This run uses the IHP SG13G2 PDK with a modified .lib file. The gates' delay, capacitance and power values were changed, so the results differ from those of the original IHP SG13G2. The other PDK files (.lef, .gds, wire RC) are unchanged.

--- config.mk ---
export PLATFORM = ihp-sg13g2
export DESIGN_NAME = ram_burst_reader
export DESIGN_NICKNAME = d
export VERILOG_FILES = /design/src/rtl/ram_burst_reader.sv
export SDC_FILE = /design/constraint.sdc
export NUM_CORES = 1
export LEC_CHECK = 0
export ABC_AREA = 1
export ABC_CLOCK_PERIOD_IN_PS = 1680
export BUFFER_PORTS_ARGS = -buffer_cell sg13g2_buf_2
export CAP_MARGIN = 20
export CORE_MARGIN = 25
export CORE_UTILIZATION = 35
export CTS_CLUSTER_SIZE = 4
export DETAILED_ROUTE_END_ITERATION = 8
export LIB_FILES = /design/modified/sg13g2_stdcell_typ_1p20V_25C.lib
export PLACE_DENSITY = 0.6
export SYNTH_ARGS = -nofsm -noshare
export SYNTH_HDL_FRONTEND = slang
export SYNTH_SLANG_ARGS = --single-unit
--- constraint.sdc ---
create_clock -name clka -period 1.68 [get_ports clka]
set_clock_uncertainty 0.1 [all_clocks]
set_input_delay 0.084 -clock clka [delete_from_list [all_inputs] [get_ports clka]]
set_output_delay 0.084 -clock clka [all_outputs]
set_load 0.02 [all_outputs]
--- src/rtl/ram_burst_reader.sv ---
// Burst read sequencer: issues consecutive RAM reads and streams the words out with m_last on the final beat.
// Optional stall counter output enabled by defining RAM_BURST_READER_STALL_CNT_EN.
module ram_burst_reader #(
    parameter int depth      = 16,
    parameter int data_width = 32,
    parameter int addr_width = 32
) (
    input  logic                  clka,
    input  logic                  rsta_n,
    input  logic                  start,
    input  logic [addr_width-1:0] base_addr,
    input  logic [addr_width-1:0] length,
    output logic                  busy,
    output logic                  done,
    output logic                  ram_wea,
    output logic [addr_width-1:0] ram_addra,
    input  logic [data_width-1:0] ram_douta,
    output logic                  m_valid,
    input  logic                  m_ready,
    output logic [data_width-1:0] m_data,
    output logic                  m_last
`ifdef RAM_BURST_READER_STALL_CNT_EN
    ,
    output logic [31:0]           stall_cnt
`endif
);

    typedef enum logic [1:0] {IDLE, RUN, DRAIN} state_t;

    state_t                  state, state_next;
    logic [addr_width-1:0]   len_q;
    logic [addr_width-1:0]   issued;
    logic                    issue_v, issue_last;
    logic                    data_v, data_last;
    logic [data_width-1:0]   fifo_data [4];
    logic                    fifo_last [4];
    logic [1:0]              rd_ptr, wr_ptr;
    logic [2:0]              count;
    logic [2:0]              credit_used;
    logic                    accept, issue, pop, burst_end;

    function automatic logic [addr_width-1:0] next_addr(input logic [addr_width-1:0] a);
        next_addr = (a >= addr_width'(depth - 1)) ? '0 : a + addr_width'(1);
    endfunction

    // Stream: a beat transfers when m_valid && m_ready; m_valid/m_data/m_last hold until then.
    assign ram_wea = 1'b0;
    assign m_valid = (count != 3'd0);
    assign m_data  = fifo_data[rd_ptr];
    assign m_last  = m_valid & fifo_last[rd_ptr];

    // Reads still in the RAM pipeline count against the FIFO so a push never finds it full.
    assign credit_used = count + {2'b00, issue_v} + {2'b00, data_v};

    always_comb begin
        state_next = state;
        accept     = start && (state == IDLE) && !busy;
        pop        = m_valid && m_ready;
        burst_end  = (state == DRAIN) && pop && m_last;
        issue      = (state == RUN) && (issued < len_q) && (credit_used < 3'd4);
        case (state)
            IDLE: begin
                if (accept && (length != '0))
                    state_next = (length == addr_width'(1)) ? DRAIN : RUN;
            end
            RUN: begin
                if (issue && (issued + addr_width'(1) == len_q))
                    state_next = DRAIN;
            end
            DRAIN: begin
                if (burst_end)
                    state_next = IDLE;
            end
            default: state_next = IDLE;
        endcase
    end

    always_ff @(posedge clka) begin
        if (!rsta_n) begin
            state      <= IDLE;
            busy       <= 1'b0;
            done       <= 1'b0;
            ram_addra  <= '0;
            len_q      <= '0;
            issued     <= '0;
            issue_v    <= 1'b0;
            issue_last <= 1'b0;
            data_v     <= 1'b0;
            data_last  <= 1'b0;
            rd_ptr     <= 2'd0;
            wr_ptr     <= 2'd0;
            count      <= 3'd0;
            for (int i = 0; i < 4; i++) begin
                fifo_data[i] <= '0;
                fifo_last[i] <= 1'b0;
            end
        end else begin
            state <= state_next;
            done  <= burst_end | (accept && (length == '0));
            busy  <= (state_next != IDLE) | burst_end;

            // The accept itself is the first issue, so the address is on the RAM one cycle later.
            if (accept && (length != '0)) begin
                ram_addra  <= base_addr;
                len_q      <= length;
                issued     <= addr_width'(1);
                issue_v    <= 1'b1;
                issue_last <= (length == addr_width'(1));
            end else if (issue) begin
                ram_addra  <= next_addr(ram_addra);
                issued     <= issued + addr_width'(1);
                issue_v    <= 1'b1;
                issue_last <= (issued + addr_width'(1) == len_q);
            end else begin
                issue_v    <= 1'b0;
                issue_last <= 1'b0;
            end

            data_v    <= issue_v;
            data_last <= issue_last;

            if (data_v) begin
                fifo_data[wr_ptr] <= ram_douta;
                fifo_last[wr_ptr] <= data_last;
                wr_ptr            <= wr_ptr + 2'd1;
            end
            if (pop)
                rd_ptr <= rd_ptr + 2'd1;
            count <= count + {2'b00, data_v} - {2'b00, pop};
        end
    end

`ifdef RAM_BURST_READER_STALL_CNT_EN
    always_ff @(posedge clka) begin
        if (!rsta_n)
            stall_cnt <= '0;
        else if (accept)
            stall_cnt <= '0;
        else if (m_valid && !m_ready && (stall_cnt != '1))
            stall_cnt <= stall_cnt + 32'd1;
    end
`endif

endmodule

--- ihp-sg13g2_excerpts/config.mk ---
# Some lines of ihp-sg13g2/config.mk
# The design's config.mk overrides what is set with ?=.
export DONT_USE_CELLS += \
sg13g2_lgcp_1 \
sg13g2_sighold \
sg13g2_slgcp_1 \
sg13g2_dfrbp_2
export IO_PLACER_V ?= Metal2
export IO_PLACER_H ?= Metal3
export MIN_ROUTING_LAYER    ?= Metal2
export MAX_ROUTING_LAYER    ?= Metal5
--- ihp-sg13g2_excerpts/tech.lef ---
# Some lines of ihp-sg13g2/lef/sg13g2_tech.lef
LAYER Metal2
  TYPE ROUTING ;
  DIRECTION VERTICAL ;
  PITCH 0.48 ;
  WIDTH 0.20 ;
END Metal2
LAYER Metal3
  TYPE ROUTING ;
  DIRECTION HORIZONTAL ;
  PITCH 0.42 ;
  WIDTH 0.20 ;
END Metal3
LAYER Metal4
  TYPE ROUTING ;
  DIRECTION VERTICAL ;
  PITCH 0.48 ;
  WIDTH 0.20 ;
END Metal4
LAYER Metal5
  TYPE ROUTING ;
  DIRECTION HORIZONTAL ;
  PITCH 0.42 ;
  WIDTH 0.20 ;
END Metal5
# Some lines of ihp-sg13g2/lef/sg13g2_stdcell.lef
SITE CoreSite
  CLASS CORE ;
  SIZE 0.48 BY 3.78 ;
END CoreSite
--- ihp-sg13g2_excerpts/setRC.tcl ---
# Some lines of ihp-sg13g2/setRC.tcl
# kohm/um and pF/um, for estimates until the routed wires are extracted.
set_layer_rc -layer Metal2 -resistance 2.53519E-03 -capacitance 1.69121E-04
set_layer_rc -layer Metal3 -resistance 1.54329E-03 -capacitance 1.82832E-04
set_layer_rc -layer Metal4 -resistance 6.31424E-04 -capacitance 1.66454E-04
set_layer_rc -layer Metal5 -resistance 6.84051E-04 -capacitance 8.57431E-05
set_wire_rc -signal -resistance 2.07259E-03 -capacitance 1.73072E-04
set_wire_rc -clock -resistance 2.48603E-03 -capacitance 1.44812E-04
--- ihp-sg13g2_excerpts/modified/cells.lib ---
/* modified .lib: these are not the original PDK's values */
/* Excerpt of the modified library that the flow read. It holds, for a selection of cell families,
   the type with the most total area after synthesis (run 1). It also covers part of the worst setup
   path after synthesis (run 1). Delay tables are given for some arcs of that path, cut to the rows
   and columns near its slews and loads. Further tables are examples, with their first few index
   points only. Other cells, attributes and tables are omitted. */
/* /design/modified/sg13g2_stdcell_typ_1p20V_25C.lib (modified) */
library (sg13g2_stdcell_typ_1p20V_25C) {
  delay_model : table_lookup;
  capacitive_load_unit (1,pf);
  leakage_power_unit : "1pW";
  time_unit : "1ns";
  voltage_unit : "1V";
  input_threshold_pct_fall : 50;
  input_threshold_pct_rise : 50;
  nom_voltage : 1.2;
  output_threshold_pct_fall : 50;
  output_threshold_pct_rise : 50;
  slew_lower_threshold_pct_fall : 20;
  slew_lower_threshold_pct_rise : 20;
  slew_upper_threshold_pct_fall : 80;
  slew_upper_threshold_pct_rise : 80;
  power_lut_template (POWER_7x7ds1) {
    variable_1 : input_transition_time;
    variable_2 : total_output_net_capacitance;
  }
  lu_table_template (TIMING_DELAY_7x7ds1) {
    variable_1 : input_net_transition;
    variable_2 : total_output_net_capacitance;
  }
  power_lut_template (passive_POWER_7x1ds1) {
    variable_1 : input_transition_time;
  }
  cell (sg13g2_a21o_1) {
    area : 12.7008;
    cell_leakage_power : 356.166;
    pin (X) {
      direction : "output";
      function : "((A1*A2)+B1)";
      timing () {
        related_pin : "A1";
        timing_sense : positive_unate;
        timing_type : combinational;
        cell_rise (TIMING_DELAY_7x7ds1) {
          index_1 ("0.0186, 0.0966");
          index_2 ("0.001, 0.0234, 0.039");
          values ( \
            "0.0726918, 0.136314, 0.175926", \
            "0.104979, 0.168713, 0.208306" \
          );
        }
      }
    }
    pin (A1) {
      direction : "input";
      capacitance : 0.00222842;
    }
    pin (A2) {
      direction : "input";
      capacitance : 0.00230202;
    }
    pin (B1) {
      direction : "input";
      capacitance : 0.00215794;
    }
  }
  cell (sg13g2_and3_1) {
    area : 12.7008;
    cell_leakage_power : 209.727;
    pin (X) {
      direction : "output";
      function : "(A*B*C)";
      timing () {
        related_pin : "A";
        timing_sense : positive_unate;
        timing_type : combinational;
        cell_rise (TIMING_DELAY_7x7ds1) {
          index_1 ("0.0186, 0.0966");
          index_2 ("0.001, 0.0234, 0.039");
          values ( \
            "0.0863044, 0.158888, 0.201092", \
            "0.116832, 0.189905, 0.232386" \
          );
        }
      }
    }
    pin (A) {
      direction : "input";
      capacitance : 0.00174965;
    }
    pin (B) {
      direction : "input";
      capacitance : 0.00173494;
    }
    pin (C) {
      direction : "input";
      capacitance : 0.00174051;
    }
  }
  cell (sg13g2_buf_1) {
    area : 7.2576;
    cell_leakage_power : 236.078;
    pin (X) {
      direction : "output";
      function : "A";
    }
    pin (A) {
      direction : "input";
      capacitance : 0.00165227;
    }
  }
  cell (sg13g2_buf_4) {
    area : 14.5152;
    pin (X) {
      direction : "output";
      function : "A";
      timing () {
        related_pin : "A";
        timing_sense : positive_unate;
        timing_type : combinational;
        cell_fall (TIMING_DELAY_7x7ds1) {
          index_1 ("0.0186, 0.0966");
          index_2 ("0.001, 0.0936");
          values ( \
            "0.0724357, 0.146909", \
            "0.11582, 0.191464" \
          );
        }
      }
    }
    pin (A) {
      direction : "input";
      capacitance : 0.00270257;
    }
  }
  cell (sg13g2_dfrbpq_1) {
    area : 48.9888;
    cell_leakage_power : 1342.66;
    pin (Q) {
      direction : "output";
      function : "IQ";
      timing () {
        related_pin : "CLK";
        timing_sense : non_unate;
        timing_type : rising_edge;
        cell_rise (TIMING_DELAY_7x7ds1) {
          index_1 ("0.0186, 0.0966");
          index_2 ("0.001, 0.0234");
          values ( \
            "0.128176, 0.181676", \
            "0.158984, 0.212956" \
          );
        }
      }
    }
    pin (CLK) {
      direction : "input";
      capacitance : 0.00196647;
      internal_power () {
        rise_power (passive_POWER_7x1ds1) {
          index_1 ("0.0186, 0.0966, 0.174");
          values ( \
            "0.00872697, 0.0084218, 0.00844265" \
          );
        }
      }
    }
    pin (D) {
      direction : "input";
      capacitance : 0.00100793;
    }
    pin (RESET_B) {
      direction : "input";
      capacitance : 0.00361153;
    }
    ff (IQ,IQN) {
      clear : "RESET_B'";
      clocked_on : "CLK";
      next_state : "D";
    }
  }
  cell (sg13g2_inv_1) {
    area : 5.4432;
    cell_leakage_power : 108.366;
    pin (Y) {
      direction : "output";
      function : "!(A)";
    }
    pin (A) {
      direction : "input";
      capacitance : 0.00249468;
    }
  }
  cell (sg13g2_inv_2) {
    area : 7.2576;
    pin (Y) {
      direction : "output";
      function : "!(A)";
      timing () {
        related_pin : "A";
        timing_sense : negative_unate;
        timing_type : combinational;
        cell_rise (TIMING_DELAY_7x7ds1) {
          index_1 ("0.0186, 0.0966, 0.174");
          index_2 ("0.001, 0.0468");
          values ( \
            "0.0194912, 0.0918893", \
            "0.0366932, 0.13812", \
            "0.0450459, 0.174514" \
          );
        }
      }
    }
    pin (A) {
      direction : "input";
      capacitance : 0.00493715;
    }
  }
  cell (sg13g2_nand2_1) {
    area : 7.2576;
    cell_leakage_power : 154.367;
    pin (Y) {
      direction : "output";
      function : "!(A*B)";
      timing () {
        related_pin : "B";
        timing_sense : negative_unate;
        timing_type : combinational;
        cell_fall (TIMING_DELAY_7x7ds1) {
          index_1 ("0.0186, 0.0966, 0.174");
          index_2 ("0.001, 0.0234");
          values ( \
            "0.0255945, 0.0935678", \
            "0.0435769, 0.120494", \
            "0.053999, 0.143342" \
          );
        }
      }
      internal_power () {
        related_pin : "B";
        rise_power (POWER_7x7ds1) {
          index_1 ("0.0186, 0.0966, 0.174");
          index_2 ("0.001, 0.0234, 0.039");
          values ( \
            "0.00184142, 0.0019807, 0.0019574", \
            "0.00169741, 0.0018522, 0.0018571", \
            "0.00180724, 0.00179398, 0.00182901" \
          );
        }
      }
    }
    pin (A) {
      direction : "input";
      capacitance : 0.00207787;
    }
    pin (B) {
      direction : "input";
      capacitance : 0.00214425;
    }
  }
  cell (sg13g2_nor2_1) {
    area : 7.2576;
    cell_leakage_power : 169.993;
    pin (Y) {
      direction : "output";
      function : "!(A+B)";
    }
    pin (A) {
      direction : "input";
      capacitance : 0.00279743;
    }
    pin (B) {
      direction : "input";
      capacitance : 0.00268554;
    }
  }
  cell (sg13g2_nor2_2) {
    area : 10.8864;
    pin (Y) {
      direction : "output";
      function : "!(A+B)";
      timing () {
        related_pin : "B";
        timing_sense : negative_unate;
        timing_type : combinational;
        cell_rise (TIMING_DELAY_7x7ds1) {
          index_1 ("0.0186, 0.0966, 0.174");
          index_2 ("0.001, 0.0234, 0.039");
          values ( \
            "0.0338564, 0.108256, 0.158023", \
            "0.0562275, 0.145234, 0.196118", \
            "0.0677391, 0.176158, 0.231543" \
          );
        }
      }
    }
    pin (A) {
      direction : "input";
      capacitance : 0.00533905;
    }
    pin (B) {
      direction : "input";
      capacitance : 0.00515597;
    }
  }
  cell (sg13g2_o21ai_1) {
    area : 9.072;
    cell_leakage_power : 163.366;
    pin (Y) {
      direction : "output";
      function : "!((A1+A2)*B1)";
      timing () {
        related_pin : "A2";
        timing_sense : negative_unate;
        timing_type : combinational;
        cell_rise (TIMING_DELAY_7x7ds1) {
          index_1 ("0.0186, 0.0966, 0.174");
          index_2 ("0.001, 0.0234");
          values ( \
            "0.0380145, 0.140637", \
            "0.0571333, 0.163795", \
            "0.0705523, 0.186417" \
          );
        }
      }
      internal_power () {
        related_pin : "B1";
        rise_power (POWER_7x7ds1) {
          index_1 ("0.0186, 0.0966");
          index_2 ("0.001, 0.0234");
          values ( \
            "0.0009839, 0.00128227", \
            "0.000894797, 0.00114514" \
          );
        }
      }
    }
    pin (A1) {
      direction : "input";
      capacitance : 0.0023938;
    }
    pin (A2) {
      direction : "input";
      capacitance : 0.00237183;
    }
    pin (B1) {
      direction : "input";
      capacitance : 0.00227884;
    }
  }
  cell (sg13g2_or2_1) {
    area : 9.072;
    cell_leakage_power : 150.512;
    pin (X) {
      direction : "output";
      function : "(A+B)";
      timing () {
        related_pin : "A";
        timing_sense : positive_unate;
        timing_type : combinational;
        cell_rise (TIMING_DELAY_7x7ds1) {
          index_1 ("0.0186, 0.0966");
          index_2 ("0.001, 0.0234, 0.039");
          values ( \
            "0.037202, 0.0807451, 0.109411", \
            "0.0617301, 0.105618, 0.134319" \
          );
        }
      }
    }
    pin (A) {
      direction : "input";
      capacitance : 0.00202437;
    }
    pin (B) {
      direction : "input";
      capacitance : 0.00188364;
    }
  }
  cell (sg13g2_tiehi) {
    area : 7.2576;
    cell_leakage_power : 147.488;
    pin (L_HI) {
      direction : "output";
      function : "1";
    }
  }
  cell (sg13g2_xnor2_1) {
    area : 14.5152;
    cell_leakage_power : 276.569;
    pin (Y) {
      direction : "output";
      function : "!(A^B)";
      timing () {
        related_pin : "A";
        timing_sense : non_unate;
        timing_type : combinational;
        cell_rise (TIMING_DELAY_7x7ds1) {
          index_1 ("0.0186, 0.0966, 0.174");
          index_2 ("0.001, 0.0234");
          values ( \
            "0.0522203, 0.178958", \
            "0.0786603, 0.20984", \
            "0.0950853, 0.236512" \
          );
        }
      }
    }
    pin (A) {
      direction : "input";
      capacitance : 0.00567801;
    }
    pin (B) {
      direction : "input";
      capacitance : 0.00513919;
    }
  }
}
(results with the modified .lib)
# [The excerpt's cells in the synthesized netlist (run 1)]
[synth_cell_usage] cell="dfrbpq_1" count=245 area_um2=12002.3
[synth_cell_usage] cell="o21ai_1" count=411 area_um2=3728.6
[synth_cell_usage] cell="nand2_1" count=402 area_um2=2917.6
[synth_cell_usage] cell="inv_1" count=343 area_um2=1867.0
[synth_cell_usage] cell="buf_1" count=116 area_um2=841.9
[synth_cell_usage] cell="nor2_1" count=64 area_um2=464.5
[synth_cell_usage] cell="a21o_1" count=25 area_um2=317.5
[synth_cell_usage] cell="xnor2_1" count=12 area_um2=174.2
[synth_cell_usage] cell="buf_4" count=5 area_um2=72.6
[synth_cell_usage] cell="nor2_2" count=5 area_um2=54.4
[synth_cell_usage] cell="inv_2" count=3 area_um2=21.8
[synth_cell_usage] cell="or2_1" count=2 area_um2=18.1
[synth_cell_usage] cell="and3_1" count=1 area_um2=12.7
[synth_cell_usage] cell="tiehi" count=1 area_um2=7.3
[synth_cell_usage] cell="types not in the excerpt (15)" count=263 area_um2=2532.8
[synth_cell_usage] cell="all cells" count=1898 area_um2=25033.2

# [Cell delays on the worst setup path before layout (run 1)]
# No wires, ideal clock.
[synth_launch] kind="reg-to-reg" launch_clk_at_ns=0.0000
[synth_path_arcs] cell="dfrbpq_1" arc="CLK to Q" edges="rise to rise" input_transition_ns=0.0000 fanout=1 load_cap_pF=0.0064 arc_delay_ns=0.1336 out_arrival_ns=0.1336
[synth_path_arcs] cell="buf_8" arc="A to X" edges="rise to rise" input_transition_ns=0.0309 fanout=5 load_cap_pF=0.0117 arc_delay_ns=0.0766 out_arrival_ns=0.2102
[synth_path_arcs] cell="nand3_1" arc="B to Y" edges="rise to fall" input_transition_ns=0.0233 fanout=1 load_cap_pF=0.0026 arc_delay_ns=0.0471 out_arrival_ns=0.2573
[synth_path_arcs] cell="buf_4" arc="A to X" edges="fall to fall" input_transition_ns=0.0349 fanout=6 load_cap_pF=0.0157 arc_delay_ns=0.0933 out_arrival_ns=0.3506
[synth_path_arcs] cell="inv_2" arc="A to Y" edges="fall to rise" input_transition_ns=0.0320 fanout=1 load_cap_pF=0.0021 arc_delay_ns=0.0243 out_arrival_ns=0.3749
[synth_path_arcs] cell="nand4_1" arc="A to Y" edges="rise to fall" input_transition_ns=0.0161 fanout=1 load_cap_pF=0.0026 arc_delay_ns=0.0504 out_arrival_ns=0.4253
[synth_path_arcs] cell="buf_4" arc="A to X" edges="fall to fall" input_transition_ns=0.0520 fanout=4 load_cap_pF=0.0116 arc_delay_ns=0.0996 out_arrival_ns=0.5248
[synth_path_arcs] cell="inv_2" arc="A to Y" edges="fall to rise" input_transition_ns=0.0292 fanout=2 load_cap_pF=0.0042 arc_delay_ns=0.0272 out_arrival_ns=0.5520
[synth_path_arcs] cell="nand4_1" arc="A to Y" edges="rise to fall" input_transition_ns=0.0199 fanout=2 load_cap_pF=0.0069 arc_delay_ns=0.0765 out_arrival_ns=0.6285
[synth_path_arcs] cell="inv_2" arc="A to Y" edges="fall to rise" input_transition_ns=0.0842 fanout=4 load_cap_pF=0.0085 arc_delay_ns=0.0498 out_arrival_ns=0.6783
[synth_path_arcs] cell="nand4_1" arc="A to Y" edges="rise to fall" input_transition_ns=0.0401 fanout=3 load_cap_pF=0.0125 arc_delay_ns=0.1146 out_arrival_ns=0.7929
[synth_path_arcs] cell="nor2_2" arc="B to Y" edges="fall to rise" input_transition_ns=0.1265 fanout=4 load_cap_pF=0.0085 arc_delay_ns=0.0931 out_arrival_ns=0.8860
[synth_path_arcs] cell="[2 not listed]"
[synth_path_arcs] cell="nand4_1" arc="A to Y" edges="rise to fall" input_transition_ns=0.1030 fanout=1 load_cap_pF=0.0026 arc_delay_ns=0.0716 out_arrival_ns=1.1651
[synth_path_arcs] cell="buf_4" arc="A to X" edges="fall to fall" input_transition_ns=0.0580 fanout=7 load_cap_pF=0.0181 arc_delay_ns=0.1082 out_arrival_ns=1.2733
[synth_path_arcs] cell="nor2_2" arc="B to Y" edges="fall to rise" input_transition_ns=0.0349 fanout=2 load_cap_pF=0.0042 arc_delay_ns=0.0496 out_arrival_ns=1.3229
[synth_path_arcs] cell="nand4_1" arc="A to Y" edges="rise to fall" input_transition_ns=0.0419 fanout=3 load_cap_pF=0.0080 arc_delay_ns=0.0891 out_arrival_ns=1.4120
[synth_path_arcs] cell="nand2_2" arc="A to Y" edges="fall to rise" input_transition_ns=0.0932 fanout=3 load_cap_pF=0.0067 arc_delay_ns=0.0360 out_arrival_ns=1.4480
[synth_path_arcs] cell="nand2_1" arc="A to Y" edges="rise to fall" input_transition_ns=0.0281 fanout=1 load_cap_pF=0.0020 arc_delay_ns=0.0273 out_arrival_ns=1.4753
[synth_path_arcs] cell="nand2_1" arc="A to Y" edges="fall to rise" input_transition_ns=0.0200 fanout=1 load_cap_pF=0.0043 arc_delay_ns=0.0238 out_arrival_ns=1.4991
[synth_path_arcs] cell="nand2_2" arc="B to Y" edges="rise to fall" input_transition_ns=0.0247 fanout=3 load_cap_pF=0.0069 arc_delay_ns=0.0353 out_arrival_ns=1.5344
[synth_path_arcs] cell="o21ai_1" arc="A2 to Y" edges="fall to rise" input_transition_ns=0.0261 fanout=1 load_cap_pF=0.0021 arc_delay_ns=0.0450 out_arrival_ns=1.5793
[synth_path_arcs] cell="nand2_1" arc="A to Y" edges="rise to fall" input_transition_ns=0.0384 fanout=1 load_cap_pF=0.0040 arc_delay_ns=0.0358 out_arrival_ns=1.6151
[synth_path_arcs] cell="nand2_2" arc="A to Y" edges="fall to rise" input_transition_ns=0.0282 fanout=2 load_cap_pF=0.0048 arc_delay_ns=0.0207 out_arrival_ns=1.6358
[synth_path_arcs] cell="nand2_1" arc="B to Y" edges="rise to fall" input_transition_ns=0.0223 fanout=1 load_cap_pF=0.0010 arc_delay_ns=0.0265 out_arrival_ns=1.6623
[synth_path_end] t_arrival_ns=1.6623 t_required_ns=1.4849 setup_slack_ns=-0.1774

(results with the modified .lib)
==> flow_summary.json, run 1 <==
{
  "run_status": "complete, but fails checks",
  "violations": "max-fanout violations, negative setup slack",
  "placed_area_um2": 29100,
  "clk_pin_slew_ns": 0.02,
  "rsz0062_at_grt": "true",
  "hold_viol_final": 0,
  "period_needed_ns": 1.92,
  "dr.pass1.iters": 6,
  "synth.top_cell.area_share": 0.479,
  "netlist_instances": 1898,
  "cp.arrival_ns": 2.14,
  "port_buffers": 167,
  "clock-root-buffer": "buf_8",
  "final.setup.tns_ns": -2.02,
  "hp-start": "length[17]",
  "final_cells": 2626,
  "overflow": 0,
  "worst_pin_slew_ns": 0.299,
  "area_growth_syn_to_layout_pct": 39.8,
  "place_hpwl_um": 45000,
  "drc": 0,
  "wl_per_cell_um": 22.4,
  "initial_core_util": 0.354,
  "setup_violations": 16,
  "netSwitchingFraction": 0.239,
  "synth_area_leader_cell": "dfrbpq_1",
  "fmax_ghz": 0.521,
  "diodes": 0,
  "timing.final.ws_setup_ns": -0.240,
  "drive_gt1_frac": 0.139,
  "rr_startpoint": "issued[0]$_SDFFE_PN0P_",
  "dieArea_um2": 101000,
  "drt-total-wl_um": 58800,
  "num_io_pins": 169,
  "antenna_left": 0,
  "track_usage": 0.0749,
  "fin_nets": 2724,
  "drv_slew": 0,
  "ys_types": 29,
  "peakVddDrop_mv": 8.28,
  "via_count": 13697,
  "clockBufferDepth": 3,
  "maxCapViolCount": 0,
  "num_rows": 70,
  "relSlewSlack": 0.881,
  "grt_pass1_wl_um": 91400,
  "internal_power_mw": 12.0,
  "cts_tree": "done",
  "r2r_cells": 22,
  "finalPower_mw": 15.7,
  "grt_pass1_vias": 14119,
  "die-width_um": 317,
  "clk_latency_ns": 0.41,
  "p_seq_frac": 0.425,
  "drtIter0Drc": 653,
  "numCtsBuffers": 79,
  "nWellTaps": 0,
  "final_area_um2": 35000,
  "crit_path_end_kind": "register",
  "hold_path_end": "state[0]$_SDFF_PN0_",
  "drv_fanout": 1,
  "ys_ff_latch": 245,
  "antenna_found_initial": 0,
  "hold_class": "primary input to register",
  "p_comb_frac": 0.157,
  "powerDensity_nw_per_um2": 449,
  "reg2reg_slack_ns": -0.24,
  "post_drt_via_cell_ratio": 5.22,
  "holdPathStages": 10,
  "leakage_nw": 5990,
  "grt_max_degree": 17,
  "core_um2": 70600,
  "netlist_area_um2": 25000,
  "syn_avg_cell_area_um2": 13.2,
  "placed_cells": 2421,
  "worstPathMaxFanout": 7,
  "critPathKind": "register to register",
  "ys_seq_area_frac": 0.479,
  "dieHeight_um": 317,
  "clock_sinks": 245,
  "ys.warnings.count": 1,
  "fin_crit_sh": 1.14,
  "p_clk_frac": 0.418,
  "h-tree-depth": 4,
  "critPathLaunchType": "register",
  "power.switching_mw": 3.75,
  "globalplace.congestion": 0.570,
  "synth.area.top_cells": "dfrbpq_1 48%, o21ai_1 15%, nand2_1 12%",
  "worst_r2r_endpoint": "busy$_SDFF_PN0_",
  "cp.required_ns": 1.90
}
==> stage by stage <==
stage	setup WS (ns)	utilization	hold WS [ns]
after global placement	-0.192	0.412	0.104
final	-0.240	0.496	0.0986
after CTS	-0.196	0.490	0.0597
after detailed placement	-0.260	0.412	0.107
after global routing	-0.435	0.496	0.108
after floorplan	-0.177	-	0.0730
==> cells in the final DEF (no fill, tap or decap), drive strengths merged <==
cell type and n:
buf 509, o21ai 411, nand2 408, inv 347
dfrbpq 245, tiehi 245, nand3 105, dlygate4sd3 102
nor2 69, nand2b 64, nand4 33, a21o 25
xnor2 12, nor4 12, nor3 12, nor2b 9
a21oi 8, nand3b 3, or2 2, a22oi 2
and3 1, or4 1, tielo 1
==> worst max path at each step <==
stage / start / end / depth (start not counted)
6_report: issued[0]$_SDFFE_PN0P_ / busy$_SDFF_PN0_ / 22
3_5_place_dp: issued[2]$_SDFFE_PP0P_ / state[1]$_SDFF_PN0_ / 21
5_1_grt: issued[2]$_SDFFE_PP0P_ / busy$_SDFF_PN0_ / 22
4_1_cts: issued[2]$_SDFFE_PP0P_ / busy$_SDFF_PN0_ / 22
2_1_floorplan: issued[2]$_SDFFE_PP0P_ / busy$_SDFF_PN0_ / 25
3_3_place_gp: length[12] / issued[5]$_SDFFE_PP0P_ / 16
==> power by group through the flow <==
stage	combinational, mW	clock, mW	sequential, mW
2_1_floorplan	1.36	0	6.69
3_3_place_gp	2.26	0	6.72
3_5_place_dp	2.28	0	6.73
4_1_cts	2.41	6.66	6.69
5_1_grt	2.82	6.94	6.71
6_report	2.46	6.57	6.69
==> synthesized netlist by cell type, drive strengths merged <==
| master | n |
|---|---|
| o21ai | 411 |
| nand2 | 408 |
| inv | 346 |
| dfrbpq | 245 |
| buf | 128 |
| nand3 | 105 |
| nor2 | 69 |
| nand2b | 64 |
| nand4 | 33 |
| a21o | 25 |
| nor3 | 12 |
| nor4 | 12 |
| xnor2 | 12 |
| nor2b | 9 |
| a21oi | 8 |
| nand3b | 3 |
| a22oi | 2 |
| or2 | 2 |
| and3 | 1 |
| or4 | 1 |
| tiehi | 1 |
| tielo | 1 |
==> timing repair <==
item                       in CTS  in global routing
setup endpoints to repair      32                120
setup buffers                  14                 11
gates resized for setup        20                 74
pin swaps                       8                 19
hold endpoints to repair      209                  0
hold buffers                  103                  0
==> cell type report <==
| cell class | instances | area, µm² |
|---|---|---|
| Clock buffer | 82 | 3660 |
| Inverter | 346 | 1910 |
| Timing Repair Buffer | 529 | 5350 |
| Fill cell | 4185 | 35600 |
| Multi-Input combinational cell | 1177 | 10300 |
| Clock inverter | 1 | 7.26 |
| Tie cell | 246 | 1790 |
| Sequential cell | 245 | 12000 |
==> kinds of logic (layout without fill, tap and decap cells) <==
| kind of cell | after synthesis | count (layout) | synth area share |
|---|---|---|---|
| simple gates | 719 | 719 | 0.232 |
| buf+inv | 474 | 958 | 0.116 |
| compound gates | 446 | 446 | 0.165 |
| flops | 245 | 245 | 0.479 |
| xor+xnor | 12 | 12 | 0.00696 |
| other cells | 2 | 246 | 0.000580 |
==> flip-flops by register name (all words and copies together), names as in the netlist, 2 cells and up, named ones only <==
register and flops:
count 3, fifo_data 128, fifo_last 4, issued 32
len_q 32, ram_addra 32, rd_ptr 2, state 2
wr_ptr 2
==> per-layer routing <==
| metal | up-vias | track usage | wire length, µm |
|---|---|---|---|
| Metal4 | 0 | 0.000541 | 1080 |
| Metal5 | - | 0 | 0 |
| Metal2 | 6118 | 0.173 | 29700 |
| Metal1 | 7396 | - | - |
| Metal3 | 183 | 0.130 | 28000 |
==> worst max-delay path: stages (launching register included) <==
cell      delay [ns]
dfrbpq_1        0.14
nand3_1         0.12
inv_2           0.05
nand4_1         0.10
inv_2           0.05
nand4_1         0.09
inv_2           0.05
nand4_1         0.09
nor2_2          0.08
nand4_1         0.10
nor2_2          0.12
nand4_1         0.11
buf_8           0.13
o21ai_1         0.08
buf_1           0.09
nand3b_1        0.06
nand2_2         0.04
nand2b_1        0.05
nor2_2          0.03
nand2_1         0.02
nand3_1         0.05
nand2_1         0.03
nand2_1         0.03
Power figures use the tool's default switching activity.
==> inputs of run 2 (changes only) <==
BUFFER_PORTS_ARGS = not set   (was -buffer_cell sg13g2_buf_2)
CORE_ASPECT_RATIO = 1.1   (was not set)
DONT_BUFFER_PORTS = 1   (was not set)
PLACE_DENSITY = 0.57   (was 0.6)
(results with the modified .lib)
==> run 2 against run 1 <==
Net effect: the run ends with negative hold slack, max-fanout violations, negative setup slack unresolved; first-iteration DRC count shrank 5.4%; sequential cell count is the same; sequential share of layout area grew 0.78 points; total power shrank 0.88%; sequential power grew 0.9%; core utilization shrank 0.80 points; register-to-register slack lost 0.02 ns; critical path depth is the same; hold slack lost 0.13 ns; via count shrank 3.4%; non-clock buffer count shrank 133; largest power group unchanged; highest routed layer is now Metal5.
==> flow_summary.json, run 2 (synthesis results as in run 1) <==
{
  "regMostFlops": "fifo_data",
  "period_needed_ns": 1.94,
  "drv_fanout": 3,
  "peakVddDrop_mv": 15.9,
  "r2r_cells": 22,
  "clk_latency_ns": 0.42,
  "hold_viol_final": 13,
  "final_cell_mix": "411 x o21ai_1, 393 x nand2_1, 329 x inv_1",
  "cp.required_ns": 1.90,
  "crit_path_end_kind": "register",
  "leakage_nw": 6050,
  "via_count": 13231,
  "crit_buf_inv": 1,
  "clock-root-buffer": "buf_8",
  "grt_pass1_wl_um": 89100,
  "diodes": 0,
  "fin_nets": 2591,
  "wl_per_cell_um": 23.6,
  "track_usage": 0.0750,
  "cts_tree": "done",
  "place_hpwl_um": 43500,
  "critPathSlowestCell": "dfrbpq_1",
  "grt_pass1_vias": 13448,
  "core_um2": 70200,
  "post_drt_via_cell_ratio": 5.31,
  "timing.final.ws_setup_ns": -0.262,
  "rsz0062_at_grt": "true",
  "antenna_found_initial": 0,
  "cpMostUsedCell": "nand2_2",
  "drive_gt1_frac": 0.0834,
  "drtIter0Drc": 618,
  "drv_slew": 0,
  "dieHeight_um": 330,
  "maxCapViolCount": 0,
  "fin_crit_sh": 1.16,
  "powerDensity_nw_per_um2": 455,
  "worst_pin_slew_ns": 0.347,
  "path_depth": 22,
  "fmax_ghz": 0.515,
  "worstPathMaxFanout": 4,
  "numCtsBuffers": 79,
  "clk_pin_slew_ns": 0.02,
  "nWellTaps": 0,
  "holdPathStages": 5,
  "clock_sinks": 245,
  "die-width_um": 305,
  "cp.arrival_ns": 2.16,
  "port_buffers": 0,
  "whs_ns": -0.0322,
  "clockBufferDepth": 3,
  "area_growth_syn_to_layout_pct": 36.7,
  "grt_max_degree": 108,
  "num_rows": 73,
  "finalPower_mw": 15.6,
  "largest_register_ffs": 128,
  "critPathLaunchType": "register",
  "hold_class": "primary input to register",
  "overflow": 0,
  "crit_family": "simple AND/OR/NAND/NOR gates",
  "antenna_left": 0,
  "violations": "negative hold slack, max-fanout violations, negative setup slack",
  "final_common_cell": "o21ai_1",
  "relSlewSlack": 0.861,
  "slowest_delay_ns": 0.14,
  "num_io_pins": 169,
  "drc": 0,
  "h-tree-depth": 4,
  "drt-total-wl_um": 58900,
  "dr.pass1.iters": 5,
  "run_status": "complete, but fails checks",
  "critPathKind": "register to register",
  "setup_violations": 16,
  "initial_core_util": 0.357,
  "dieArea_um2": 101000,
  "cp_cell_sequence": "nand3_1, nor2_2, nand4_1, nor2_2, nand4_1, nor2_2, nand4_1, nor2_2, nand4_1, buf_2, nor2b_2, nand2_2, nand2_2, nand2_2, nand2_1, nand2_1, nor2_1, nand2_1, o21ai_1, nand2_1, nand2_2, nand2_2",
  "globalplace.congestion": 0.568
}
run 2: final timing paths:
kind | startpoint | endpoint | slack (ns)
worst min-delay path | rsta_n | fifo_data[0][30]$_SDFFCE_PN0P_ | -0.03
worst max-delay path | issued[0]$_SDFFE_PN0P_ | busy$_SDFF_PN0_ | -0.26
worst max register to register | issued[0]$_SDFFE_PN0P_ | busy$_SDFF_PN0_ | -0.26
worst min register to register | fifo_data[3][11]$_DFFE_PP_ | fifo_data[3][11]$_DFFE_PP_ | 0.11
run 2: final cells by class:
cell class                      count  area, µm²
Clock buffer                       82       3660
Sequential cell                   245      12000
Fill cell                        4195      36000
Timing Repair Buffer              396       4620
Multi-Input combinational cell   1177      10200
Clock inverter                      1       7.26
Tie cell                          246       1790
Inverter                          346       1930
run 2: report_power, final:
group	internal (mW)	switching, mW	total [mW]
combinational	0.731	1.52	2.25
clock	4.58	2.01	6.59
sequential	6.55	0.200	6.75
run 2: repair_timing:
item	CTS	global route
setup buffers	18	11
endpoints found under the setup margin	57	184
pin swaps	6	10
endpoints found under the hold margin	219	99
hold buffers	133	18
resized for setup	25	71
run 2: layer usage:
metal | vias up | share of wire | wire [µm] | GRT usage
Metal4 | 4 | 0.023 | 1370 | 0
Metal5 | - | 0.00017 | 10 | 0
Metal1 | 7133 | - | - | -
Metal2 | 5859 | 0.50 | 29600 | 0.175
Metal3 | 235 | 0.47 | 27900 | 0.130
run 2: metrics by stage:
step / cells / setup slack, ns / cell area, µm² / setup TNS (ns) / utilization
floorplan: 2142 / -0.177 / 26800 / -0.717 / -
global placement: 2236 / -0.189 / 27500 / -3.43 / 0.391
detailed placement: 2236 / -0.281 / 27500 / -7.75 / 0.391
CTS: 2469 / -0.220 / 33500 / -3.86 / 0.478
global route: 2493 / -0.439 / 34200 / -6.29 / 0.488
finish: 2493 / -0.262 / 34200 / -2.24 / 0.488
run 2: worst reg2reg max path, stage by stage, from the launching register on:
cell and delay [ns]:
dfrbpq_1 0.14, nand3_1 0.11, nor2_2 0.08, nand4_1 0.10
nor2_2 0.08, nand4_1 0.13, nor2_2 0.09, nand4_1 0.10
nor2_2 0.10, nand4_1 0.09, buf_2 0.13, nor2b_2 0.09
nand2_2 0.06, nand2_2 0.03, nand2_2 0.03, nand2_1 0.02
nand2_1 0.08, nor2_1 0.08, nand2_1 0.04, o21ai_1 0.06
nand2_1 0.04, nand2_2 0.03, nand2_2 0.03
==> inputs of run 3 (changes only) <==
SKIP_LAST_GASP = 1   (was not set)
(results with the modified .lib)
==> run 3 against run 2 <==
Net effect: the flow still finishes with violations (negative hold slack, max-fanout violations, negative setup slack); cell area hardly changed; global-route usage about the same; sequential share of layout area barely moved; largest cell class unchanged; highest routed layer is now Metal4.
==> flow_summary.json, run 3 (synthesis results as in run 1) <==
{
  "run_status": "complete, but fails checks",
  "violations": "negative hold slack, max-fanout violations, negative setup slack",
  "nWellTaps": 0,
  "core_um2": 70200,
  "regMostFlops": "fifo_data",
  "drv_fanout": 3,
  "wl_metal2_um": 29700,
  "clockBufferDepth": 3,
  "placed_cells": 2236,
  "timing.final.ws_setup_ns": -0.278,
  "hold_class": "primary input to register",
  "final_cell_mix": "411 x o21ai_1, 394 x nand2_1, 332 x inv_1",
  "final.fill_count": 4196,
  "grt_pass1_vias": 13448,
  "grt_pass1_wl_um": 89100,
  "clock_sinks": 245,
  "fin_util": 0.487,
  "fin_crit_sh": 1.17,
  "drtIter0Drc": 553,
  "peakVddDrop_mv": 16.0,
  "route.metal3.wl_um": 27900,
  "cp.required_ns": 1.90,
  "die-width_um": 305,
  "cp_cell_sequence": "nand3_1, nor2_2, nand4_1, nor2_2, nand4_1, nor2_2, nand4_1, nor2_2, nand4_1, buf_2, nor2b_2, nand2_2, nand2_2, nand2_2, nand2_1, nand2_1, nor2_1, nand2_1, o21ai_1, nand2_1, nand2_2, nand2_1",
  "critPathSlowestCell": "dfrbpq_1",
  "numCtsBuffers": 79,
  "worst_pin_slew_ns": 0.342,
  "rsz0062_at_grt": "true",
  "area_growth_syn_to_layout_pct": 36.7,
  "dp_slack_ns": -0.281,
  "slowest_delay_ns": 0.14,
  "h-tree-depth": 4,
  "holdPathStages": 5,
  "dieArea_um2": 101000,
  "cpMostUsedCell": "nand2_1",
  "period_needed_ns": 1.96,
  "powerDensity_nw_per_um2": 455,
  "wl_per_cell_um": 23.6,
  "clk_latency_ns": 0.42,
  "largest_register_ffs": 128,
  "clk_pin_slew_ns": 0.02,
  "grt_max_degree": 108,
  "whs_ns": -0.0315,
  "post_drt_via_cell_ratio": 5.29,
  "track_usage": 0.0750,
  "drc": 0,
  "final_common_cell": "o21ai_1",
  "leakage_nw": 6050,
  "dr.pass1.iters": 4,
  "fmax_ghz": 0.511,
  "overflow": 0,
  "place_hpwl_um": 43500,
  "crit_path_end_kind": "register",
  "critPathLaunchType": "register",
  "drv_slew": 0,
  "maxCapViolCount": 0,
  "startpoint": "issued[0]$_SDFFE_PN0P_",
  "hp-start": "rsta_n",
  "rr_startpoint": "issued[0]$_SDFFE_PN0P_",
  "hold_viol_final": 13,
  "fin_nets": 2591,
  "cp.arrival_ns": 2.18,
  "dieHeight_um": 330,
  "port_buffers": 0,
  "initial_core_util": 0.357,
  "cts_tree": "done",
  "clock-root-buffer": "buf_8",
  "final_cells": 2493,
  "globalplace.congestion": 0.568,
  "final_area_um2": 34200,
  "antenna_found_initial": 0,
  "num_rows": 73,
  "diodes": 0,
  "antenna_left": 0,
  "critPathKind": "register to register",
  "setup_violations": 17,
  "num_io_pins": 169,
  "placed_area_um2": 27500,
  "relSlewSlack": 0.863,
  "worstPathMaxFanout": 4,
  "drive_gt1_frac": 0.0822,
  "drt-total-wl_um": 58800,
  "wl_metal4_um": 1250,
  "r2r_cells": 22,
  "via_count": 13180,
  "finalPower_mw": 15.6
}
==> run 3: changes by cell type in the layout (fill, tap and decap cells not counted) <==
cell / before / now
inv_1: 329 / 332
inv_2: 15 / 12
buf_1: 178 / 177
buf_2: 51 / 52
buf_4: 10 / 11
buf_8: 9 / 8
nand2_1: 393 / 394
nand2_2: 15 / 14
==> run 3: final cells by class <==
type / instances / area [µm²] / area share
inverter: 346 / 1920 / 0.0561
clock buffer: 82 / 3660 / 0.107
clock inverter: 1 / 7.26 / 0.000212
timing repair buffer: 396 / 4610 / 0.135
tie: 246 / 1790 / 0.0522
sequential: 245 / 12000 / 0.351
multi-input combinational: 1177 / 10200 / 0.299
==> run 3: per-layer routing <==
metal   GRT usage  share of wire  vias up
Metal5          0              0        -
Metal4          0          0.021        0
Metal3      0.130           0.47      218
Metal2      0.175           0.50     5830
Metal1          -              -     7132
==> run 3: timing repair <==
action | CTS | global route
pin swaps | 6 | 11
hold buffers | 133 | 18
endpoints found under the hold margin | 219 | 99
gates resized for setup | 22 | 70
cloned | 0 | 0
setup endpoints to repair | 57 | 184
setup buffers | 18 | 11
==> run 3: power by group <==
part / switching, mW / internal (mW)
Combinational: 1.51 / 0.730
Sequential: 0.198 / 6.55
Clock: 2.00 / 4.58
==> run 3: critical path, delay by kind of cell (launching register included) <==
kind	cells	cell delay, ns
flip-flops	1	0.14
buffers and inverters	1	0.13
AO/OA/AOI/OAI	1	0.06
AND/OR/NAND/NOR	20	1.42
==> run 3: per-stage QoR <==
| stage | hold slack, ns | setup TNS, ns |
|---|---|---|
| floorplan | 0.0730 | -0.717 |
| global placement | 0.0824 | -3.43 |
| detailed placement | 0.0831 | -7.75 |
| CTS | -0.342 | -3.89 |
| global route | 0.0181 | -6.43 |
| finish | -0.0315 | -2.43 |
==> run 3: worst paths after layout <==
| path | endpoint | slack (ns) |
|---|---|---|
| hold / removal | fifo_data[0][30]$_SDFFCE_PN0P_ | -0.03 |
| hold reg to reg | fifo_data[3][11]$_DFFE_PP_ | 0.11 |
| setup / recovery | busy$_SDFF_PN0_ | -0.28 |
| setup reg to reg | busy$_SDFF_PN0_ | -0.28 |
